Note: the PDK is modified. The flow below ran on IHP SG13G2 with a modified .lib file, in which the cells' delays, pin capacitances and power were randomly rescaled. The results are therefore not those of the original IHP SG13G2. The other PDK files (.lef, .gds, wire RC) are unchanged.

===== config.mk =====
export PLATFORM = ihp-sg13g2
export DESIGN_NAME = data_mem_responder
export DESIGN_NICKNAME = d
export VERILOG_FILES = /design/src/rtl/data_mem_responder.sv
export SDC_FILE = /design/constraint.sdc
export NUM_CORES = 2
export LEC_CHECK = 0
export BUFFER_PORTS_ARGS = -buffer_cell sg13g2_buf_2
export CAP_MARGIN = 20
export CELL_PAD_IN_SITES_DETAIL_PLACEMENT = 2
export CELL_PAD_IN_SITES_GLOBAL_PLACEMENT = 2
export CORE_ASPECT_RATIO = 0.7
export CORE_MARGIN = 17
export CORE_UTILIZATION = 45
export CTS_CLUSTER_SIZE = 4
export DETAILED_ROUTE_END_ITERATION = 8
export GPL_ROUTABILITY_DRIVEN = 0
export LIB_FILES = /design/modified/sg13g2_stdcell_typ_1p20V_25C.lib
export PLACE_DENSITY_LB_ADDON = 0.12
export SLEW_MARGIN = 20
export SYNTH_ARGS = -nofsm -noshare
export SYNTH_HDL_FRONTEND = slang
export SYNTH_SLANG_ARGS = --single-unit

===== constraint.sdc =====
create_clock -name clk -period 4.3 [get_ports clk]
set_clock_uncertainty 0.1 [all_clocks]
set_input_delay 0.86 -clock clk [delete_from_list [all_inputs] [get_ports clk]]
set_output_delay 0.86 -clock clk [all_outputs]
set_load 0.005 [all_outputs]

===== src/rtl/data_mem_responder.sv =====
// data_mem_responder: word-organised data RAM responder for the LOAD/STORE path.
// Accepts one request at a time, waits WAIT_STATES cycles, then pulses resp_valid.
// Optional feature macro: DATA_MEM_ALIGN_CHECK_EN (flag odd byte addresses via err).
module data_mem_responder #(
    parameter int unsigned DEPTH_WORDS = 256,
    parameter int unsigned WAIT_STATES = 2,
    parameter logic [15:0] INIT_VALUE  = 16'h0000
) (
    input  logic        clk,
    input  logic        reset,
    input  logic        clk_en,
    input  logic        req_valid,
    input  logic        req_write,
    input  logic [15:0] req_addr,
    input  logic [15:0] req_wdata,
    output logic        req_ready,
    output logic        resp_valid,
    output logic [15:0] resp_rdata,
    output logic        busy,
    output logic        err
);

    localparam int unsigned AW = (DEPTH_WORDS > 1) ? $clog2(DEPTH_WORDS) : 1;

    typedef enum logic [1:0] {
        S_IDLE,
        S_WAIT,
        S_RESP
    } state_t;

    state_t        state_q;
    state_t        state_d;
    logic [3:0]    cnt_q;
    logic          wr_q;
    logic          mis_q;
    logic [AW-1:0] idx_q;
    logic [15:0]   wdata_q;
    logic [15:0]   rdata_q;

    logic [15:0]   mem [DEPTH_WORDS];

    logic          accept;
    logic          enter_resp;
    logic          mis_in;
    logic [AW-1:0] idx_in;
    logic          op_wr;
    logic          op_mis;
    logic [AW-1:0] op_idx;
    logic [15:0]   op_wdata;
    logic          unused_addr;

    // Memory contents at time zero; reset deliberately leaves the RAM alone.
    initial begin
        for (int unsigned i = 0; i < DEPTH_WORDS; i++) begin
            mem[i] = INIT_VALUE;
        end
    end

    assign idx_in      = req_addr[AW:1];
    assign unused_addr = ^req_addr;

`ifdef DATA_MEM_ALIGN_CHECK_EN
    assign mis_in = req_addr[0];
`else
    assign mis_in = 1'b0;
`endif

    assign accept = (state_q == S_IDLE) && req_valid && clk_en;

    // Operation committed on the edge entering RESP: live inputs when coming
    // straight from IDLE (zero wait states), latched request otherwise.
    always_comb begin
        enter_resp = 1'b0;
        op_wr      = wr_q;
        op_mis     = mis_q;
        op_idx     = idx_q;
        op_wdata   = wdata_q;
        if (state_q == S_IDLE) begin
            op_wr      = req_write;
            op_mis     = mis_in;
            op_idx     = idx_in;
            op_wdata   = req_wdata;
            enter_resp = accept && (WAIT_STATES == 0);
        end else if (state_q == S_WAIT) begin
            enter_resp = clk_en && (cnt_q == 4'd0);
        end
    end

    // State register; reset wins over clk_en.
    always_ff @(posedge clk) begin
        if (reset) begin
            state_q <= S_IDLE;
        end else if (clk_en) begin
            state_q <= state_d;
        end
    end

    // Next-state logic.
    always_comb begin
        state_d = state_q;
        case (state_q)
            S_IDLE: begin
                if (req_valid) begin
                    state_d = (WAIT_STATES == 0) ? S_RESP : S_WAIT;
                end
            end
            S_WAIT: begin
                if (cnt_q == 4'd0) begin
                    state_d = S_RESP;
                end
            end
            S_RESP:  state_d = S_IDLE;
            default: state_d = S_IDLE;
        endcase
    end

    // Request capture, wait counter and registered load data.
    always_ff @(posedge clk) begin
        if (reset) begin
            cnt_q   <= '0;
            wr_q    <= 1'b0;
            mis_q   <= 1'b0;
            idx_q   <= '0;
            wdata_q <= '0;
            rdata_q <= '0;
        end else if (clk_en) begin
            if (accept) begin
                wr_q    <= req_write;
                mis_q   <= mis_in;
                idx_q   <= idx_in;
                wdata_q <= req_wdata;
                cnt_q   <= (WAIT_STATES == 0) ? 4'd0 : 4'(WAIT_STATES - 1);
            end else if ((state_q == S_WAIT) && (cnt_q != 4'd0)) begin
                cnt_q <= cnt_q - 4'd1;
            end
            if (enter_resp) begin
                rdata_q <= (op_wr || op_mis) ? 16'h0000 : mem[op_idx];
            end
        end
    end

    // RAM write on the edge entering RESP; a reset on that edge drops the store.
    always_ff @(posedge clk) begin
        if (!reset && enter_resp && op_wr && !op_mis) begin
            mem[op_idx] <= op_wdata;
        end
    end

    // Outputs decoded from state; they hold naturally while clk_en is low.
    always_comb begin
        req_ready  = (state_q == S_IDLE);
        busy       = (state_q != S_IDLE);
        resp_valid = (state_q == S_RESP);
        resp_rdata = (state_q == S_RESP) ? rdata_q : 16'h0000;
        err        = (state_q == S_RESP) && mis_q;
    end

endmodule


===== ihp-sg13g2_excerpts/config.mk =====
# Some lines of ihp-sg13g2/config.mk
# The design's config.mk overrides what is set with ?=.
export DONT_USE_CELLS += \
sg13g2_lgcp_1 \
sg13g2_sighold \
sg13g2_slgcp_1 \
sg13g2_dfrbp_2
export IO_PLACER_V ?= Metal2
export IO_PLACER_H ?= Metal3
export MIN_ROUTING_LAYER    ?= Metal2
export MAX_ROUTING_LAYER    ?= Metal5

===== ihp-sg13g2_excerpts/tech.lef =====
# Some lines of ihp-sg13g2/lef/sg13g2_tech.lef
LAYER Metal2
  TYPE ROUTING ;
  DIRECTION VERTICAL ;
  PITCH 0.48 ;
  WIDTH 0.20 ;
END Metal2
LAYER Metal3
  TYPE ROUTING ;
  DIRECTION HORIZONTAL ;
  PITCH 0.42 ;
  WIDTH 0.20 ;
END Metal3
LAYER Metal4
  TYPE ROUTING ;
  DIRECTION VERTICAL ;
  PITCH 0.48 ;
  WIDTH 0.20 ;
END Metal4
LAYER Metal5
  TYPE ROUTING ;
  DIRECTION HORIZONTAL ;
  PITCH 0.42 ;
  WIDTH 0.20 ;
END Metal5
# Some lines of ihp-sg13g2/lef/sg13g2_stdcell.lef
SITE CoreSite
  CLASS CORE ;
  SIZE 0.48 BY 3.78 ;
END CoreSite

===== ihp-sg13g2_excerpts/setRC.tcl =====
# Some lines of ihp-sg13g2/setRC.tcl
# kohm/um and pF/um, for estimates until the routed wires are extracted.
set_layer_rc -layer Metal2 -resistance 2.53519E-03 -capacitance 1.69121E-04
set_layer_rc -layer Metal3 -resistance 1.54329E-03 -capacitance 1.82832E-04
set_layer_rc -layer Metal4 -resistance 6.31424E-04 -capacitance 1.66454E-04
set_layer_rc -layer Metal5 -resistance 6.84051E-04 -capacitance 8.57431E-05
set_wire_rc -signal -resistance 2.07259E-03 -capacitance 1.73072E-04
set_wire_rc -clock -resistance 2.48603E-03 -capacitance 1.44812E-04

===== ihp-sg13g2_excerpts/modified/cells.lib =====
/* modified .lib (not the original values) */
/* An excerpt, not the whole library; the values are the modified ones that the flow read. Cells:
   for some kinds of gate, the type with the most total area after synthesis. It also covers part of
   the worst setup path after layout. Some of that path's arcs have their delay table, with only the
   index points near the path's slews and loads. Of an arc's conditions, only those that set its
   delay on the path are kept. The other tables are samples, cut to their first index points.
   Everything else is left out. */
/* /design/modified/sg13g2_stdcell_typ_1p20V_25C.lib (modified) */
library (sg13g2_stdcell_typ_1p20V_25C) {
  delay_model : table_lookup;
  capacitive_load_unit (1,pf);
  leakage_power_unit : "1pW";
  time_unit : "1ns";
  voltage_unit : "1V";
  nom_voltage : 1.2;
  power_lut_template (POWER_7x7ds1) {
    variable_1 : input_transition_time;
    variable_2 : total_output_net_capacitance;
  }
  lu_table_template (TIMING_DELAY_7x7ds1) {
    variable_1 : input_net_transition;
    variable_2 : total_output_net_capacitance;
  }
  power_lut_template (passive_POWER_7x1ds1) {
    variable_1 : input_transition_time;
  }
  cell (sg13g2_a22oi_1) {
    area : 10.8486;
    cell_leakage_power : 81.9304;
    pin (Y) {
      direction : "output";
      function : "!((A1*A2)+(B1*B2))";
      timing () {
        related_pin : "A1";
        timing_sense : negative_unate;
        timing_type : combinational;
        when : "(A2 * B1)";
        cell_rise (TIMING_DELAY_7x7ds1) {
          index_1 ("0.0186, 0.0966, 0.174, 0.3294");
          index_2 ("0.001, 0.0234");
          values ( \
            "0.0865205, 0.29688", \
            "0.131245, 0.35017", \
            "0.157841, 0.394526", \
            "0.191312, 0.47241" \
          );
        }
      }
      internal_power () {
        related_pin : "B2";
        rise_power (POWER_7x7ds1) {
          index_1 ("0.0186, 0.0966, 0.174");
          index_2 ("0.001, 0.0234, 0.039");
          values ( \
            "0.00208456, 0.0022814, 0.0022719", \
            "0.00187124, 0.00209925, 0.00214792", \
            "0.00191345, 0.00208361, 0.00207674" \
          );
        }
      }
    }
    pin (A1) {
      direction : "input";
      capacitance : 0.00347604;
      rise_capacitance : 0.00345024;
      fall_capacitance : 0.00350185;
    }
    pin (A2) {
      direction : "input";
      capacitance : 0.00346717;
      rise_capacitance : 0.00352471;
      fall_capacitance : 0.00340965;
    }
    pin (B1) {
      direction : "input";
      capacitance : 0.00340241;
      rise_capacitance : 0.00355606;
      fall_capacitance : 0.00324878;
    }
    pin (B2) {
      direction : "input";
      capacitance : 0.00337724;
      rise_capacitance : 0.00344824;
      fall_capacitance : 0.00330624;
    }
  }
  cell (sg13g2_and2_1) {
    area : 9.072;
    cell_leakage_power : 81.1899;
    pin (X) {
      direction : "output";
      function : "(A*B)";
      timing () {
        related_pin : "A";
        timing_sense : positive_unate;
        timing_type : combinational;
        cell_rise (TIMING_DELAY_7x7ds1) {
          index_1 ("0.0186, 0.0966, 0.174");
          index_2 ("0.001, 0.0234");
          values ( \
            "0.0716013, 0.145889", \
            "0.106366, 0.181705", \
            "0.12918, 0.205411" \
          );
        }
      }
    }
    pin (A) {
      direction : "input";
      capacitance : 0.00269511;
      rise_capacitance : 0.00269703;
      fall_capacitance : 0.00269318;
    }
    pin (B) {
      direction : "input";
      capacitance : 0.00268829;
      rise_capacitance : 0.00274487;
      fall_capacitance : 0.0026317;
    }
  }
  cell (sg13g2_buf_16) {
    area : 45.36;
    cell_leakage_power : 1399.24;
    pin (X) {
      direction : "output";
      function : "A";
    }
    pin (A) {
      direction : "input";
      capacitance : 0.0190959;
      rise_capacitance : 0.0194161;
      fall_capacitance : 0.0187757;
    }
  }
  cell (sg13g2_buf_8) {
    area : 23.5872;
    pin (X) {
      direction : "output";
      function : "A";
      timing () {
        related_pin : "A";
        timing_sense : positive_unate;
        timing_type : combinational;
        cell_fall (TIMING_DELAY_7x7ds1) {
          index_1 ("0.0186, 0.0966, 0.174, 0.3294");
          index_2 ("0.001, 0.1872, 0.312");
          values ( \
            "0.102126, 0.208306, 0.266169", \
            "0.162321, 0.270461, 0.328421", \
            "0.202398, 0.314043, 0.372028", \
            "0.260292, 0.379856, 0.437938" \
          );
        }
      }
    }
    pin (A) {
      direction : "input";
      capacitance : 0.00959367;
      rise_capacitance : 0.00975391;
      fall_capacitance : 0.00943345;
    }
  }
  cell (sg13g2_dfrbpq_1) {
    area : 48.9888;
    cell_leakage_power : 280.784;
    pin (Q) {
      direction : "output";
      function : "IQ";
      timing () {
        related_pin : "CLK";
        timing_sense : non_unate;
        timing_type : rising_edge;
        cell_fall (TIMING_DELAY_7x7ds1) {
          index_1 ("0.0186, 0.0966");
          index_2 ("0.0234, 0.039");
          values ( \
            "0.330406, 0.385095", \
            "0.390028, 0.444933" \
          );
        }
      }
    }
    pin (CLK) {
      direction : "input";
      capacitance : 0.00282507;
      rise_capacitance : 0.00302874;
      fall_capacitance : 0.00258746;
      internal_power () {
        rise_power (passive_POWER_7x1ds1) {
          index_1 ("0.0186, 0.0966");
          values ( \
            "0.00994212, 0.00959445" \
          );
        }
      }
    }
    pin (D) {
      direction : "input";
      capacitance : 0.00144801;
      rise_capacitance : 0.00143772;
      fall_capacitance : 0.00145831;
    }
    pin (RESET_B) {
      direction : "input";
      capacitance : 0.00518839;
      rise_capacitance : 0.00519852;
      fall_capacitance : 0.00517995;
    }
    ff (IQ,IQN) {
      clear : "RESET_B'";
      clocked_on : "CLK";
      next_state : "D";
    }
  }
  cell (sg13g2_inv_1) {
    area : 5.4432;
    cell_leakage_power : 42.8422;
    pin (Y) {
      direction : "output";
      function : "!(A)";
      timing () {
        related_pin : "A";
        timing_sense : negative_unate;
        timing_type : combinational;
        cell_rise (TIMING_DELAY_7x7ds1) {
          index_1 ("0.0186, 0.0966");
          index_2 ("0.001, 0.0234");
          values ( \
            "0.0248833, 0.102725", \
            "0.0481984, 0.154129" \
          );
        }
      }
    }
    pin (A) {
      direction : "input";
      capacitance : 0.00272408;
      rise_capacitance : 0.00277324;
      fall_capacitance : 0.00267492;
    }
  }
  cell (sg13g2_mux2_1) {
    area : 18.144;
    cell_leakage_power : 130.56;
    pin (X) {
      direction : "output";
      function : "(!S*A0)+(S*A1)";
      timing () {
        related_pin : "A1";
        timing_sense : positive_unate;
        timing_type : combinational;
        cell_fall (TIMING_DELAY_7x7ds1) {
          index_1 ("0.0186, 0.0966, 0.174");
          index_2 ("0.0234, 0.039");
          values ( \
            "0.21471, 0.261606", \
            "0.255546, 0.302686", \
            "0.288233, 0.335716" \
          );
        }
      }
    }
    pin (A0) {
      direction : "input";
      capacitance : 0.00244688;
      rise_capacitance : 0.00248425;
      fall_capacitance : 0.00240951;
    }
    pin (A1) {
      direction : "input";
      capacitance : 0.00253846;
      rise_capacitance : 0.00257567;
      fall_capacitance : 0.00250124;
    }
    pin (S) {
      direction : "input";
      capacitance : 0.00444427;
      rise_capacitance : 0.004485;
      fall_capacitance : 0.00440355;
    }
  }
  cell (sg13g2_nand2_2) {
    area : 10.8864;
    cell_leakage_power : 110.811;
    pin (Y) {
      direction : "output";
      function : "!(A*B)";
    }
    pin (A) {
      direction : "input";
      capacitance : 0.00682178;
      rise_capacitance : 0.00693475;
      fall_capacitance : 0.00670882;
    }
    pin (B) {
      direction : "input";
      capacitance : 0.00697002;
      rise_capacitance : 0.00726182;
      fall_capacitance : 0.00667822;
    }
  }
  cell (sg13g2_nand4_1) {
    area : 10.8864;
    pin (Y) {
      direction : "output";
      function : "!(A*B*C*D)";
      timing () {
        related_pin : "B";
        timing_sense : negative_unate;
        timing_type : combinational;
        cell_fall (TIMING_DELAY_7x7ds1) {
          index_1 ("0.0186, 0.0966, 0.174, 0.3294");
          index_2 ("0.0234, 0.039, 0.0648");
          values ( \
            "0.451048, 0.672473, 1.03877", \
            "0.509017, 0.731528, 1.09919", \
            "0.563987, 0.788134, 1.15551", \
            "0.663959, 0.897461, 1.26909" \
          );
        }
      }
    }
    pin (A) {
      direction : "input";
      capacitance : 0.00350266;
      rise_capacitance : 0.00354101;
      fall_capacitance : 0.00346429;
    }
    pin (B) {
      direction : "input";
      capacitance : 0.00367261;
      rise_capacitance : 0.00379052;
      fall_capacitance : 0.0035547;
    }
    pin (C) {
      direction : "input";
      capacitance : 0.00369547;
      rise_capacitance : 0.00382887;
      fall_capacitance : 0.00356206;
    }
    pin (D) {
      direction : "input";
      capacitance : 0.00365919;
      rise_capacitance : 0.00380795;
      fall_capacitance : 0.00351045;
    }
  }
  cell (sg13g2_nor2b_1) {
    area : 9.072;
    pin (Y) {
      direction : "output";
      function : "!(A+!B_N)";
      timing () {
        related_pin : "B_N";
        timing_sense : positive_unate;
        timing_type : combinational;
        cell_fall (TIMING_DELAY_7x7ds1) {
          index_1 ("0.0966, 0.174");
          index_2 ("0.001, 0.0234");
          values ( \
            "0.122791, 0.196168", \
            "0.150362, 0.225044" \
          );
        }
      }
    }
    pin (A) {
      direction : "input";
      capacitance : 0.0026019;
      rise_capacitance : 0.00266767;
      fall_capacitance : 0.00253613;
    }
    pin (B_N) {
      direction : "input";
      capacitance : 0.00201668;
      rise_capacitance : 0.00204356;
      fall_capacitance : 0.00198981;
    }
  }
  cell (sg13g2_nor4_1) {
    area : 10.8864;
    cell_leakage_power : 53.8714;
    pin (Y) {
      direction : "output";
      function : "!(A+B+C+D)";
    }
    pin (A) {
      direction : "input";
      capacitance : 0.00265821;
      rise_capacitance : 0.00262764;
      fall_capacitance : 0.00268877;
    }
    pin (B) {
      direction : "input";
      capacitance : 0.00267267;
      rise_capacitance : 0.00266454;
      fall_capacitance : 0.00268079;
    }
    pin (C) {
      direction : "input";
      capacitance : 0.00264537;
      rise_capacitance : 0.00265769;
      fall_capacitance : 0.00263305;
    }
    pin (D) {
      direction : "input";
      capacitance : 0.00252101;
      rise_capacitance : 0.00260277;
      fall_capacitance : 0.00243925;
    }
  }
  cell (sg13g2_o21ai_1) {
    area : 9.072;
    cell_leakage_power : 75.984;
    pin (Y) {
      direction : "output";
      function : "!((A1+A2)*B1)";
      timing () {
        related_pin : "A1";
        timing_sense : negative_unate;
        timing_type : combinational;
        cell_rise (TIMING_DELAY_7x7ds1) {
          index_1 ("0.0186, 0.0966, 0.174");
          index_2 ("0.001, 0.0234, 0.039");
          values ( \
            "0.0675099, 0.225863, 0.334294", \
            "0.0963018, 0.258592, 0.367309", \
            "0.115023, 0.286603, 0.395717" \
          );
        }
      }
      internal_power () {
        related_pin : "B1";
        rise_power (POWER_7x7ds1) {
          index_1 ("0.0186, 0.0966");
          index_2 ("0.001, 0.0234, 0.039");
          values ( \
            "0.00119104, 0.00155222, 0.00154686", \
            "0.00108318, 0.00138622, 0.00141363" \
          );
        }
      }
    }
    pin (A1) {
      direction : "input";
      capacitance : 0.00370871;
      rise_capacitance : 0.0038106;
      fall_capacitance : 0.00360681;
    }
    pin (A2) {
      direction : "input";
      capacitance : 0.00367466;
      rise_capacitance : 0.00388029;
      fall_capacitance : 0.00346903;
    }
    pin (B1) {
      direction : "input";
      capacitance : 0.00353059;
      rise_capacitance : 0.00362958;
      fall_capacitance : 0.0034316;
    }
  }
  cell (sg13g2_or4_1) {
    area : 14.5152;
    cell_leakage_power : 121.627;
    pin (X) {
      direction : "output";
      function : "(A+B+C+D)";
      timing () {
        related_pin : "A";
        timing_sense : positive_unate;
        timing_type : combinational;
        cell_fall (TIMING_DELAY_7x7ds1) {
          index_1 ("0.0966, 0.174");
          index_2 ("0.001, 0.0234, 0.039, 0.0648");
          values ( \
            "0.229511, 0.323412, 0.368537, 0.43524", \
            "0.249911, 0.344489, 0.389233, 0.456608" \
          );
        }
      }
    }
    pin (A) {
      direction : "input";
      capacitance : 0.00274312;
      rise_capacitance : 0.00275708;
      fall_capacitance : 0.00272916;
    }
    pin (B) {
      direction : "input";
      capacitance : 0.00264698;
      rise_capacitance : 0.00268419;
      fall_capacitance : 0.00260978;
    }
    pin (C) {
      direction : "input";
      capacitance : 0.00261225;
      rise_capacitance : 0.00266629;
      fall_capacitance : 0.00255823;
    }
    pin (D) {
      direction : "input";
      capacitance : 0.00252523;
      rise_capacitance : 0.00263576;
      fall_capacitance : 0.00241469;
    }
  }
  cell (sg13g2_tiehi) {
    area : 7.2576;
    cell_leakage_power : 33.6783;
    pin (L_HI) {
      direction : "output";
      function : "1";
    }
  }
  cell (sg13g2_xnor2_1) {
    area : 14.5152;
    cell_leakage_power : 91.5405;
    pin (Y) {
      direction : "output";
      function : "!(A^B)";
      timing () {
        related_pin : "A";
        timing_sense : non_unate;
        timing_type : combinational;
        cell_rise (TIMING_DELAY_7x7ds1) {
          index_1 ("0.0186, 0.0966");
          index_2 ("0.001, 0.0234, 0.039");
          values ( \
            "0.105528, 0.361645, 0.536113", \
            "0.158959, 0.424051, 0.599225" \
          );
        }
      }
    }
    pin (A) {
      direction : "input";
      capacitance : 0.00545314;
      rise_capacitance : 0.00548533;
      fall_capacitance : 0.00542094;
    }
    pin (B) {
      direction : "input";
      capacitance : 0.00493566;
      rise_capacitance : 0.00495632;
      fall_capacitance : 0.004915;
    }
  }
}

# results with the modified .lib
# ---- Cells and area after synthesis, for the excerpt's cell types
# lib_cell count area_um2
set synth_cell_usage {}
lappend synth_cell_usage {dfrbpq_1 4143 202960.6}
lappend synth_cell_usage {o21ai_1 4155 37694.2}
lappend synth_cell_usage {a22oi_1 2117 22966.5}
lappend synth_cell_usage {nand2_2 2064 22469.5}
lappend synth_cell_usage {buf_16 343 15558.5}
lappend synth_cell_usage {buf_8 532 12548.4}
lappend synth_cell_usage {or4_1 137 1988.6}
lappend synth_cell_usage {nor4_1 134 1458.8}
lappend synth_cell_usage {and2_1 37 335.7}
lappend synth_cell_usage {nand4_1 16 174.2}
lappend synth_cell_usage {nor2b_1 17 154.2}
lappend synth_cell_usage {mux2_1 3 54.4}
lappend synth_cell_usage {inv_1 7 38.1}
lappend synth_cell_usage {xnor2_1 2 29.0}
lappend synth_cell_usage {tiehi 1 7.3}
lappend synth_cell_usage {{types not in the excerpt (23)} 4993 44500.0}
lappend synth_cell_usage {{all cells} 18701 362937.9}

# ---- Cell delays on the worst setup path of the routed design
# With extracted wires. A load is pins plus wire; the timer also models wire resistance, so a delay can differ from the table's value at that load.
dict set report layout_launch {
  kind {register -> register}
  launch_clk_at_ns 1.0746
}
# lib_cell arc edges input_wire_delay_ns input_transition_ns load_cap_pF arc_delay_ns
set layout_arcs {}
lappend layout_arcs {dfrbpq_1 {CLK to Q} {rise to fall} 0.0000 0.0339 0.0293 0.3622}
lappend layout_arcs {nor2b_1 {B_N to Y} {fall to fall} 0.0004 0.1505 0.0148 0.1874}
lappend layout_arcs {mux2_1 {A1 to X} {fall to fall} 0.0003 0.0888 0.0257 0.2582}
lappend layout_arcs {buf_8 {A to X} {fall to fall} 0.0003 0.1218 0.1922 0.2715}
lappend layout_arcs {buf_8 {A to X} {fall to fall} 0.0135 0.1434 0.0813 0.2330}
lappend layout_arcs {buf_8 {A to X} {fall to fall} 0.0021 0.0782 0.1003 0.2013}
lappend layout_arcs {buf_8 {A to X} {fall to fall} 0.0025 0.0880 0.0407 0.1781}
lappend layout_arcs {buf_2 {A to X} {fall to fall} 0.0012 0.0515 0.0474 0.2244}
lappend layout_arcs {a22oi_1 {A1 to Y} {fall to rise} 0.0018 0.1326 0.0131 0.2666}
lappend layout_arcs {a21oi_1 {A1 to Y} {rise to fall} 0.0003 0.2307 0.0093 0.2359}
lappend layout_arcs {or4_1 {A to X} {fall to fall} 0.0002 0.1667 0.0340 0.3721}
lappend layout_arcs {a22oi_1 {B2 to Y} {fall to rise} 0.0018 0.1464 0.0630 0.7458}
lappend layout_arcs {buf_8 {A to X} {rise to rise} 0.0048 0.8706 0.0534 0.4115}
lappend layout_arcs {nand4_1 {B to Y} {rise to fall} 0.0043 0.1102 0.0293 0.6020}
lappend layout_arcs {a21oi_1 {B1 to Y} {fall to rise} 0.0011 0.6293 0.0045 0.2878}
lappend layout_arcs {a221oi_1 {B2 to Y} {rise to fall} 0.0000 0.2422 0.0028 0.1973}
dict set report layout_capture {
  arrival_ns 6.1444
  required_ns 4.9915
  path_slack_ns -1.1529
}

# results with the modified .lib
==> metrics.md <==
| Metric | Value |
|---|---|
| Yosys top cell by area | dfrbpq_1 |
| Dpl hpwl | 832000 um |
| Reg2Reg Capture Point | rdata_q[7]$_SDFFE_PP0P_ |
| Sequential fraction of the synthesis area | 0.559 |
| WL/cell | 47.6 um |
| TritonCTS Buffers | 1361 |
| CP dominant cell by count | buf_8 |
| Setup crit end kind | register |
| Crit-path cells | nor2b_1 > mux2_1 > buf_8 > buf_8 > buf_8 > buf_8 > buf_2 > a22oi_1 > a21oi_1 > or4_1 > a22oi_1 > buf_8 > nand4_1 > a21oi_1 > a221oi_1 |
| Metal4 wire len | 71400 um |
| Synthesized cell area | 363000 um^2 |
| Nets | 26.4k |
| R2R setup slack | -1.15 ns |
| Slew Limit Headroom | 0.577 |
| Layout area overhead | 31.1% |
| Synth unique cells | 38 |
| CP Launch Type | register |
| Pre-CTS setup slack | -2.22 ns |
| Routed Antenna Nets | 0 |
| Leak pwr | 15.6 uW |
| Clk pin slew, worst setup/hold paths | 0.04 ns |
| Total global routing overflow | 0 |
| RR Startpoint | idx_q[1]$_SDFFE_PP0P_ |
| Hold crit path type | register to register |
| FMAX | 183 MHz |
| Initial antenna violation count | 24 |
| HP Start | mem[172][11]$_DFFE_PP_ |
| Post-DP Area | 408000 um^2 |
| # setup viols final | 25 |
| Global-route wire length before repair | 1700000 um |
| Critical Path RT | 4.99 ns |
| Core Area | 803000 um^2 |
| Final setup margin | -1.15 ns |
| Hold path depth | 2 |
| Tapcells | 0 |
| Synth Register Bits | 4143 |
| Unrepaired setup endpoints after global routing | yes |
| Vias in the first global route | 183k |
| Slew Limit Fails | 0 |
| Failing checks | fanout limit, setup timing |
| Hold Vio Cnt, Final | 0 |
| DIE AREA | 870000 um^2 |
| Iteration-0 DRC Markers | 14.0k |
| Final Critical Period | 5.45 ns |
| Worst Hold Path EP | mem[172][11]$_DFFE_PP_ |
| Pwr dens | 218 nW/um^2 |
| Synth top area share | 0.559 |
| Max-Cap Viols | 0 |
| Largest net degree at the start of global routing | 17 |
| Initial Utilization | 0.452 |
| # clock sinks | 4143 |
| Tcrit/Tclk final | 1.27 |
| Worst-margin pin slew | 1.06 ns |
| Post-layout instance area | 476000 um^2 |
| Vias post-DR | 177k |
| Site Rows | 198 |
| CTS tree | built |
| Wire length on Metal2 | 623000 um |
| Ports | 57 |
| Maximum vdd drop | 23700 uV |
| Synth top area cells | dfrbpq_1 (56%), o21ai_1 (10%), a22oi_1 (6.3%) |
| CTS max path bufs | 5 |
| Port Buffers | 47 |
| R2R cell count | 15 |
| Drt pass-1 iters | 5 |
| Delay of the slowest cell on the worst path | 0.75 ns |
| Synth warnings | 1 |
| Cells after synthesis | 18.7k |
| Power Total | 104000 uW |
| Avg Inst Size Synth | 19.4 um^2 |
| Post-route DRC | 0 |
| Root buf cell | buf_16 |
| Total track usage | 0.173 |
| Width of the die | 1110 um |
| Arrival @ worst endpoint | 6.14 ns |
| Outcome | finished, violations left |
| Crit-path max FO | 8 |
| Share of layout cells above drive strength 1 | 0.243 |
| CP max stage cell | a22oi_1 |
| Metal3 wire len | 560000 um |
| Crit Path Class | register to register |
| Max-fanout violation count | 6 |
| Sum Neg Setup Slack | -10.07 ns |
| Worst-Skew Late Latency | 1.10 ns |
| Vias per Instance | 6.69 |
| Max H-tree Level | 8 |
| WL final | 1260000 um |
| Die Span Y | 785 um |
==> logic make-up after synthesis <==
kind of cell	count (synthesis)	synth area share
xor+xnor	2	0.0000800
flops	4143	0.559
other cells	2	0.0000400
compound gates	7374	0.195
simple gates	4927	0.125
mux	3	0.000150
buf+inv	2250	0.121
==> power by group <==
group | switching [uW] | internal [uW] | total, uW
clock | 19600 | 32400 | 52000
sequential | 51.1 | 46900 | 47000
combinational | 3870 | 906 | 4770
total | 23500 | 80200 | 104000
==> critical path: cells and delay by family, from the launching register on <==
| kind | cells | cell delay (ns) |
|---|---|---|
| buf+inv | 6 | 1.51 |
| simple gates | 3 | 1.16 |
| mux | 1 | 0.26 |
| flops | 1 | 0.36 |
| compound gates | 5 | 1.75 |
==> cell usage in the layout, fill, tap and decap left out, types with 2 or more instances in the layout <==
| cell | n |
|---|---|
| dfrbpq_1 | 4140 |
| nand2b_1 | 42 |
| or4_1 | 128 |
| or4_2 | 9 |
| nor2b_1 | 12 |
| xnor2_1 | 2 |
| o21ai_1 | 4155 |
| and2_1 | 36 |
| nor4_1 | 98 |
| nor3_1 | 10 |
| a22oi_1 | 2117 |
| dfrbpq_2 | 3 |
| buf_8 | 892 |
| nand2_1 | 2361 |
| nand4_1 | 16 |
| nand3b_1 | 3 |
| a21oi_2 | 61 |
| antennanp | 13 |
| buf_16 | 1581 |
| nand3_1 | 8 |
| buf_4 | 955 |
| nand2_2 | 2072 |
| a21o_1 | 7 |
| nor2_1 | 38 |
| a21oi_1 | 1023 |
| mux2_2 | 2 |
| buf_1 | 1628 |
| dlygate4sd3_1 | 27 |
| nor2_2 | 24 |
| nor4_2 | 43 |
| tiehi | 4143 |
| inv_1 | 7 |
| a221oi_1 | 10 |
| nor2b_2 | 5 |
| buf_2 | 761 |
| or2_1 | 16 |
==> state kept, by name, summed over array words and instances (netlist names) <==
name	flops
mem	4096
rdata_q	16
wdata_q	16
idx_q	8
cnt_q	4
state_q	2
wr_q	1
==> layer usage <==
layer   vias to the layer above  part of all wire  GRT usage
Metal5                        -            0.0034    0.00127
Metal4                      177             0.057     0.0115
Metal3                     6724              0.44      0.287
Metal2                    89700              0.49      0.401
Metal1                    80600                 -          -
==> worst max path at each step <==
stage | start | end | depth (start not counted)
floorplan | req_addr[2] | rdata_q[1]$_SDFFE_PP0P_ | 13
global placement | req_addr[1] | rdata_q[7]$_SDFFE_PP0P_ | 15
detailed placement | req_addr[1] | rdata_q[8]$_SDFFE_PP0P_ | 14
CTS | state_q[0]$_SDFFE_PP0P_ | rdata_q[7]$_SDFFE_PP0P_ | 16
global route | idx_q[1]$_SDFFE_PP0P_ | rdata_q[7]$_SDFFE_PP0P_ | 15
finish | idx_q[1]$_SDFFE_PP0P_ | rdata_q[7]$_SDFFE_PP0P_ | 15
==> cells in the mapped netlist <==
master / count
a21oi_2: 1
nand3b_1: 3
and3_1: 1
tiehi: 1
a221oi_1: 10
buf_2: 74
nor2_2: 16
nand2_2: 2064
and3_2: 1
buf_1: 508
inv_2: 1
or2_1: 16
buf_4: 784
nor3_1: 10
nor4_2: 7
inv_1: 7
and2_1: 37
dfrbpq_1: 4143
or2_2: 1
o21ai_1: 4155
mux2_1: 3
nor3_2: 1
inv_8: 1
buf_16: 343
nand4_1: 16
nand2b_1: 43
buf_8: 532
or4_1: 137
nand2_1: 2369
a22oi_1: 2117
xnor2_1: 2
nor2b_1: 17
tielo: 1
a21o_1: 8
a21oi_1: 1083
nand3_1: 8
nor4_1: 134
nor2_1: 46
==> what timing repair did <==
item,4_1_cts,5_1_grt
hold buffers,27,0
resized for setup,270,141
setup buffers,44,48
hold endpoints to repair,27,0
endpoints found under the setup margin,3111,2424
pin swaps,105,69
==> layout make-up <==
cell class / count / area [um^2]
sequential: 4143 / 203000
antenna: 13 / 70.8
fill: 43900 / 327000
tie: 4144 / 30100
multi-input combinational: 12300 / 117000
timing repair buffer: 4446 / 62400
inverter: 9 / 63.5
clock buffer: 1398 / 63400
==> metrics by stage <==
step / hold slack [ns] / utilization / std cells
detailed placement: 0.353 / 0.508 / 24900
finish: 0.368 / 0.593 / 26500
CTS: 0.106 / 0.591 / 26400
global placement: 0.346 / 0.508 / 24900
floorplan: 0.330 / - / 22800
global route: 0.132 / 0.593 / 26400
No activity file was read; power rests on OpenSTA's default activity.
